`src/rtl/reg_file_param.sv`:
```
// Parametrised register file: two combinational read ports, one gated synchronous write port,
// optional write-to-read forwarding, optional hardwired zero entry and a sequenced clear engine.
module reg_file_param #(
    parameter int unsigned DATA_WIDTH = 8,
    parameter int unsigned ADDR_WIDTH = 3,
    parameter bit          ZERO_REG   = 1'b0,
    parameter bit          BYPASS     = 1'b1
) (
    input  logic                  CLK,
    input  logic                  RESET,
    input  logic [DATA_WIDTH-1:0] IN,
    input  logic [ADDR_WIDTH-1:0] INADDRESS,
    input  logic                  WRITE,
    input  logic                  BUSYWAIT,
    input  logic                  CLEAR,
    input  logic [ADDR_WIDTH-1:0] OUT1ADDRESS,
    input  logic [ADDR_WIDTH-1:0] OUT2ADDRESS,
    output logic [DATA_WIDTH-1:0] OUT1,
    output logic [DATA_WIDTH-1:0] OUT2,
    output logic                  READY
);

    localparam int unsigned DEPTH = 2 ** ADDR_WIDTH;

    typedef enum logic [0:0] {StClearing, StIdle} state_e;

    state_e                  state_q;
    logic [ADDR_WIDTH-1:0]   idx_q;
    logic                    ready_q;
    logic [DATA_WIDTH-1:0]   regs_q [DEPTH];

    logic wr_zero;
    logic we;

    // A CLEAR accepted at an idle edge takes priority, so the coincident write is dropped.
    assign wr_zero = ZERO_REG && (INADDRESS == '0);
    assign we      = WRITE && !BUSYWAIT && ready_q && !RESET && !CLEAR && !wr_zero;

    always_ff @(posedge CLK) begin
        if (RESET) begin
            state_q <= StClearing;
            idx_q   <= '0;
            ready_q <= 1'b0;
        end else begin
            unique case (state_q)
                StClearing: begin
                    regs_q[idx_q] <= '0;
                    if (idx_q == ADDR_WIDTH'(DEPTH - 1)) begin
                        state_q <= StIdle;
                        ready_q <= 1'b1;
                    end else begin
                        idx_q <= idx_q + 1'b1;
                    end
                end
                StIdle: begin
                    if (CLEAR) begin
                        state_q <= StClearing;
                        idx_q   <= '0;
                        ready_q <= 1'b0;
                    end else if (we) begin
                        regs_q[INADDRESS] <= IN;
                    end
                end
            endcase
        end
    end

    always_comb begin
        OUT1 = '0;
        OUT2 = '0;
        if (ready_q && !(ZERO_REG && (OUT1ADDRESS == '0))) begin
            if (BYPASS && we && (INADDRESS == OUT1ADDRESS)) begin
                OUT1 = IN;
            end else begin
                OUT1 = regs_q[OUT1ADDRESS];
            end
        end
        if (ready_q && !(ZERO_REG && (OUT2ADDRESS == '0))) begin
            if (BYPASS && we && (INADDRESS == OUT2ADDRESS)) begin
                OUT2 = IN;
            end else begin
                OUT2 = regs_q[OUT2ADDRESS];
            end
        end
    end

    assign READY = ready_q;

endmodule
```
`config.mk`:
```
export PLATFORM = asap7
export DESIGN_NAME = reg_file_param
export DESIGN_NICKNAME = d
export VERILOG_FILES = /design/src/rtl/reg_file_param.sv
export SDC_FILE = /design/constraint.sdc
export NUM_CORES = 1
export LEC_CHECK = 0
export ABC_AREA = 0
export BUFFER_PORTS_ARGS = -buffer_cell BUFx2_ASAP7_75t_R
export CAP_MARGIN = 20
export CORE_MARGIN = 2.5
export CORE_UTILIZATION = 40
export CORNER = TC
export CTS_CLUSTER_DIAMETER = 5
export DETAILED_ROUTE_END_ITERATION = 7
export GPL_TIMING_DRIVEN = 0
export PLACE_DENSITY = 0.67
export SYNTH_ARGS = -nofsm -noshare
export SYNTH_HDL_FRONTEND = slang
export SYNTH_SLANG_ARGS = --single-unit
export TNS_END_PERCENT = 1
```
`constraint.sdc`:
```
# times in ps, capacitances in fF
create_clock -name CLK -period 500 [get_ports CLK]
set_input_delay 100 -clock CLK [delete_from_list [all_inputs] [get_ports CLK]]
set_output_delay 100 -clock CLK [all_outputs]
set_load 1 [all_outputs]
```
* Word level (Yosys, flattened, before mapping)
Memory sizes are Yosys's and may differ from the RTL's.
Cells that the tools add are included.
** Storage, ports and cells
- Word-level logic and storage cells :: 48
- Bits in writable memories :: 64
- Memories kept :: 1
- Output and inout bits :: 17
- Input bits :: 22
- Bits in registers :: 5
** Memory list
- regs_q :: words 8, bits a word 8, rd ports 2, clocked after memory_dff 0, wr ports 1, RTL line 30 : logic [DATA_WIDTH-1:0] regs_q [DEPTH];
** Cells by class
- Reductions and logical operators :: 12
- Bitwise logic cells :: 1
- Add/subtract/negate cells :: 1
- Mux-type cells :: 24
- Eq/ne operators :: 6
** Operators by type and width (count)
- two-way mux 8 bit :: 5
- two-way mux 1 bit :: 13
- two-way mux 3 bit :: 3
- OR reduction 8 bit :: 1
- equality test 3 bit :: 2
- logical AND 1 bit :: 6
- inequality test 2 bit (second input constant) :: 3
- case mux 3 bit (2 select lines) :: 1
- case mux 1 bit (2 select lines) :: 2
- AND reduction 2 bit :: 2
- adder 3 x 1 -> 3 bit (second input constant) :: 1
- equality test 3 bit (second input constant) :: 1
- logical NOT 1 bit :: 3
- inverter 1 bit :: 1

* Depth between registers and ports, before layout
- Word-level depth :: 12
- Gate-level depth with buffers :: 7

* Worst setup path after synthesis
OpenSTA, ideal clock, no wires.
- Path type :: input-to-output
- Start :: in INADDRESS[0]
- End :: out OUT2[0]
- Data arrival time :: 291.4 ps
- Required time :: 400.0 ps
- Cell stages on the path :: 6
- Slack :: 108.6 ps
- Path through :: BUFx2 XOR2x2 OR3x1 BUFx2 NOR2x1 OA31x2
** Between the ends
- Cells in the longest elaborated chain, start to end :: 4
** RTL lines
- from (decl) :: RTL line 12 : input logic [ADDR_WIDTH-1:0] INADDRESS,
- equality test 3 bit :: RTL line 79 : if (BYPASS && we && (INADDRESS == OUT2ADDRESS)) begin
- logical AND 1 bit :: RTL line 79
- two-way mux 8 bit :: RTL line 79
- two-way mux 8 bit :: RTL line 78 : if (ready_q && !(ZERO_REG && (OUT2ADDRESS == '0))) begin
- to (decl) :: RTL line 19 : output logic [DATA_WIDTH-1:0] OUT2,
Every way passes these cells.

* Worst setup path after layout
- Start :: in INADDRESS[0]
- End :: out OUT2[2]
Same word-level chain as after synthesis.

==> results.py <==
metrics = {
    "yosys": {
        "synth_cell_type_count": 27,
        "seq_total_area_yosys_pct": 24.2,
        "synth.net_count": 728,
        "syn_inst": 706,
        "ys_ff_latch": 69,
        "synth-adder-area-share_pct": 0,
        "synthXorXnorAreaFrac_pct": 1.16,
        "syn_area_per_cell_sq_um": 0.118,
        "post_synthesis_compound_gate_area_fraction_pct": 37.6,
        "yosysWarningCount": 1,
        "combinational_family_with_the_most_area_after_synthesis": "compound AO/OA/AOI/OAI gates",
        "netlist_area_sq_um": 83.3,
        "synth_simple_gate_area_share_pct": 26.0,
    },
    "clocking": {
        "cts_resized": 0,
        "h-tree-depth": 3,
        "postCtsSetupBuffers": 0,
        "tritoncts.num_buffers": 9,
        "cts_tree": "done",
        "cts.sink_count": 69,
        "max-clock-path-buffers": 2,
        "clock_transition_at_path_regs_ps": 23,
        "cts-root-buf": "BUFx4_ASAP7_75t_R",
        "postCtsHoldBufs": 0,
        "clock_network_latency_to_the_later_pin_of_the_worst_skew_pair_ps": 65,
    },
    "finish": {
        "diodes": 0,
        "fin_util_pct": 44.8,
        "num-fill-cells": 1139,
        "most_frequent_cells_in_the_layout": "OA211x2_ASAP7_75t_R, BUFx2_ASAP7_75t_R, AND3x1_ASAP7_75t_R",
        "drive_gt1_share_pct": 38.8,
        "layout.nets": 764,
        "syn_to_final_growth_pct": 8.38,
        "layout_commonest_cell": "OA211x2_ASAP7_75t_R",
    },
    "sta": {
        "report.final.hold_viol_count": 0,
        "finalSetupViolCount": 0,
        "fin_skew_ps": 3.44,
        "fin_tns_setup_ps": 0,
        "fin_crit_sh_pct": 87.4,
        "minimum_period_implied_by_the_final_worst_setup_slack_ps": 437,
        "max_freq_ghz": 2.29,
        "timing.slew.headroom_pct": 74.4,
        "final-max-slew-violation-count": 0,
        "timing_worst_slew_pin_value_ps": 82.0,
        "rsz0062_at_grt": "false",
    },
    "worst_setup_path": {
        "timing.critical_path.fanout_max": 9,
        "critical_path_required_ps": 400,
        "end_kind": "output port",
        "worstPathArrival_ps": 337,
        "criticalPathCategory": "in -> out",
        "critical_path.startpoint_type": "input port",
    },
    "drt": {
        "avgViaCountPerCell": 8.69,
        "detailed_route_wire_length_microns": 2550,
        "detail_route.first_pass.iterations": 4,
        "route.detailed.drc": 0,
        "detail-route-antenna-nets": 0,
        "num_vias": 7395,
        "wl_per_cell_microns": 2.99,
        "drt-initial-drc-count": 241,
    },
    "pwr": {
        "worst_ir_drop_vdd_uv": 1490,
        "p_leak_nw": 83.5,
        "clock_power_share_pct": 30.9,
        "cellInternalPower_mw": 0.318,
        "power_frac_comb_pct": 25.5,
        "power_switching_mw": 0.137,
        "power_mw": 0.456,
        "pwr_density_cell_nw_per_um2": 5050,
        "switching_share_pct": 30.1,
        "power_frac_seq_pct": 43.6,
    },
    "die": {
        "row_count": 52,
        "io-pin-count": 39,
        "die-width_microns": 19.4,
        "fp.dieArea_sq_um": 378,
        "design.core.area_sq_um": 202,
        "die_height_microns": 19.4,
        "initial_utilization_pct": 41.3,
    },
    "global_route": {
        "first_pass_grt_wire_length_microns": 3650,
        "grt_start_max_net_pins": 13,
        "vias_in_the_first_global_route": 6215,
        "grt_remaining_overflow": 0,
        "grt.total_usage_pct": 7.71,
    },
    "flow_run": {
        "maxCapViolCount": 0,
    },
    "outcome": {
        "outcome": "finished clean",
    },
    "placed_design": {
        "dp_hpwl_microns": 1880,
        "number_of_port_buffers": 25,
        "gpl.final_weighted_congestion": 0.597,
    },
    "worst_hold_path": {
        "hp-class": "in -> reg",
    },
}
==> worst paths after layout <==
path	startpoint	endpoint	slack, ps	cells after the start
worst min-delay path	RESET	state_q	43	2
worst min register to register	idx_q[2]	idx_q[2]	73	2
worst max-delay path	INADDRESS[0]	OUT2[2]	63	7
worst max register to register	READY	regs_q[3][2]	190	6
==> layout make-up <==
class	count	area, sq um	area share, %
Sequential cell	69	20.1	22.3
Multi-Input combinational cell	489	53.9	59.8
Buffer	72	5.89	6.52
Tap cell	104	3.03	3.36
Clock inverter	3	0.248	0.275
Clock buffer	13	1.88	2.08
Timing Repair Buffer	25	1.82	2.02
Inverter	76	3.34	3.70
==> Yosys cell counts <==
| cell | instances | share of area [%] |
|---|---|---|
| INVx1_ASAP7_75t_R | 75 | 3.9 |
| OR4x2_ASAP7_75t_R | 1 | 0.14 |
| AND2x2_ASAP7_75t_R | 8 | 0.84 |
| AO21x1_ASAP7_75t_R | 35 | 3.7 |
| NOR2x1_ASAP7_75t_R | 9 | 0.95 |
| OR2x2_ASAP7_75t_R | 4 | 0.42 |
| OA211x2_ASAP7_75t_R | 88 | 12 |
| XOR2x2_ASAP7_75t_R | 6 | 1.2 |
| AO221x1_ASAP7_75t_R | 14 | 2.5 |
| AND3x1_ASAP7_75t_R | 79 | 8.3 |
| NAND2x1_ASAP7_75t_R | 67 | 7.0 |
| OR4x1_ASAP7_75t_R | 4 | 0.49 |
| OA21x2_ASAP7_75t_R | 50 | 6.1 |
| BUFx6f_ASAP7_75t_R | 7 | 1.2 |
| OA31x2_ASAP7_75t_R | 16 | 4.2 |
| DFFHQNx1_ASAP7_75t_R | 69 | 24 |
| BUFx4f_ASAP7_75t_R | 3 | 0.42 |
| INVx2_ASAP7_75t_R | 1 | 0.070 |
| AOI21x1_ASAP7_75t_R | 4 | 0.56 |
| AOI221x1_ASAP7_75t_R | 32 | 7.8 |
| BUFx2_ASAP7_75t_R | 62 | 5.4 |
| AO221x2_ASAP7_75t_R | 2 | 0.39 |
| OR2x6_ASAP7_75t_R | 1 | 0.21 |
| AND5x1_ASAP7_75t_R | 2 | 0.28 |
| OR5x1_ASAP7_75t_R | 9 | 1.3 |
| AND4x1_ASAP7_75t_R | 2 | 0.25 |
| OR3x1_ASAP7_75t_R | 56 | 5.9 |
==> power groups by stage <==
stage	Sequential (mW)	Combinational, mW	Clock [mW]
after global routing	0.199	0.120	0.147
after global placement	0.205	0.114	0
after floorplan	0.203	0.0985	0
final	0.199	0.116	0.141
after detailed placement	0.206	0.114	0
after CTS	0.199	0.115	0.141
==> critical path: stages <==
cell	delay, ps
BUFx2_ASAP7_75t_R	26
XOR2x2_ASAP7_75t_R	32
OR3x1_ASAP7_75t_R	28
BUFx2_ASAP7_75t_R	31
NOR2x1_ASAP7_75t_R	46
OA31x2_ASAP7_75t_R	49
BUFx2_ASAP7_75t_R	20
==> cell families after synthesis <==
logic type / after synthesis
simple gates: 242
compound gates: 241
buf+inv: 148
flops: 69
xor+xnor: 6
==> sequential cells by signal, indices dropped and copies added (netlist names) <==
name,cells
regs_q,64
idx_q,3
READY,1
state_q,1
==> per-stage QoR <==
step	area [sq um]	hold WS, ps	instances	worst slack (ps)
global route	90.3	40.6	851	57.0
global placement	88.2	72.6	835	67.9
finish	90.3	43.2	851	63.0
CTS	90.3	41.5	851	66.8
floorplan	83.3	69.6	706	109
detailed placement	88.2	74.1	835	66.9
==> routing by layer <==
metal / wire (microns) / global-route usage [%] / up-vias
M6: 0 / 0 / 0
M7: 0 / 0 / -
M5: 63 / 1.79 / 0
M1: - / - / 2668
M4: 298 / 2.08 / 54
M3: 1190 / 14.8 / 574
M2: 998 / 18.6 / 4099
(Power assumes the default switching activity.)
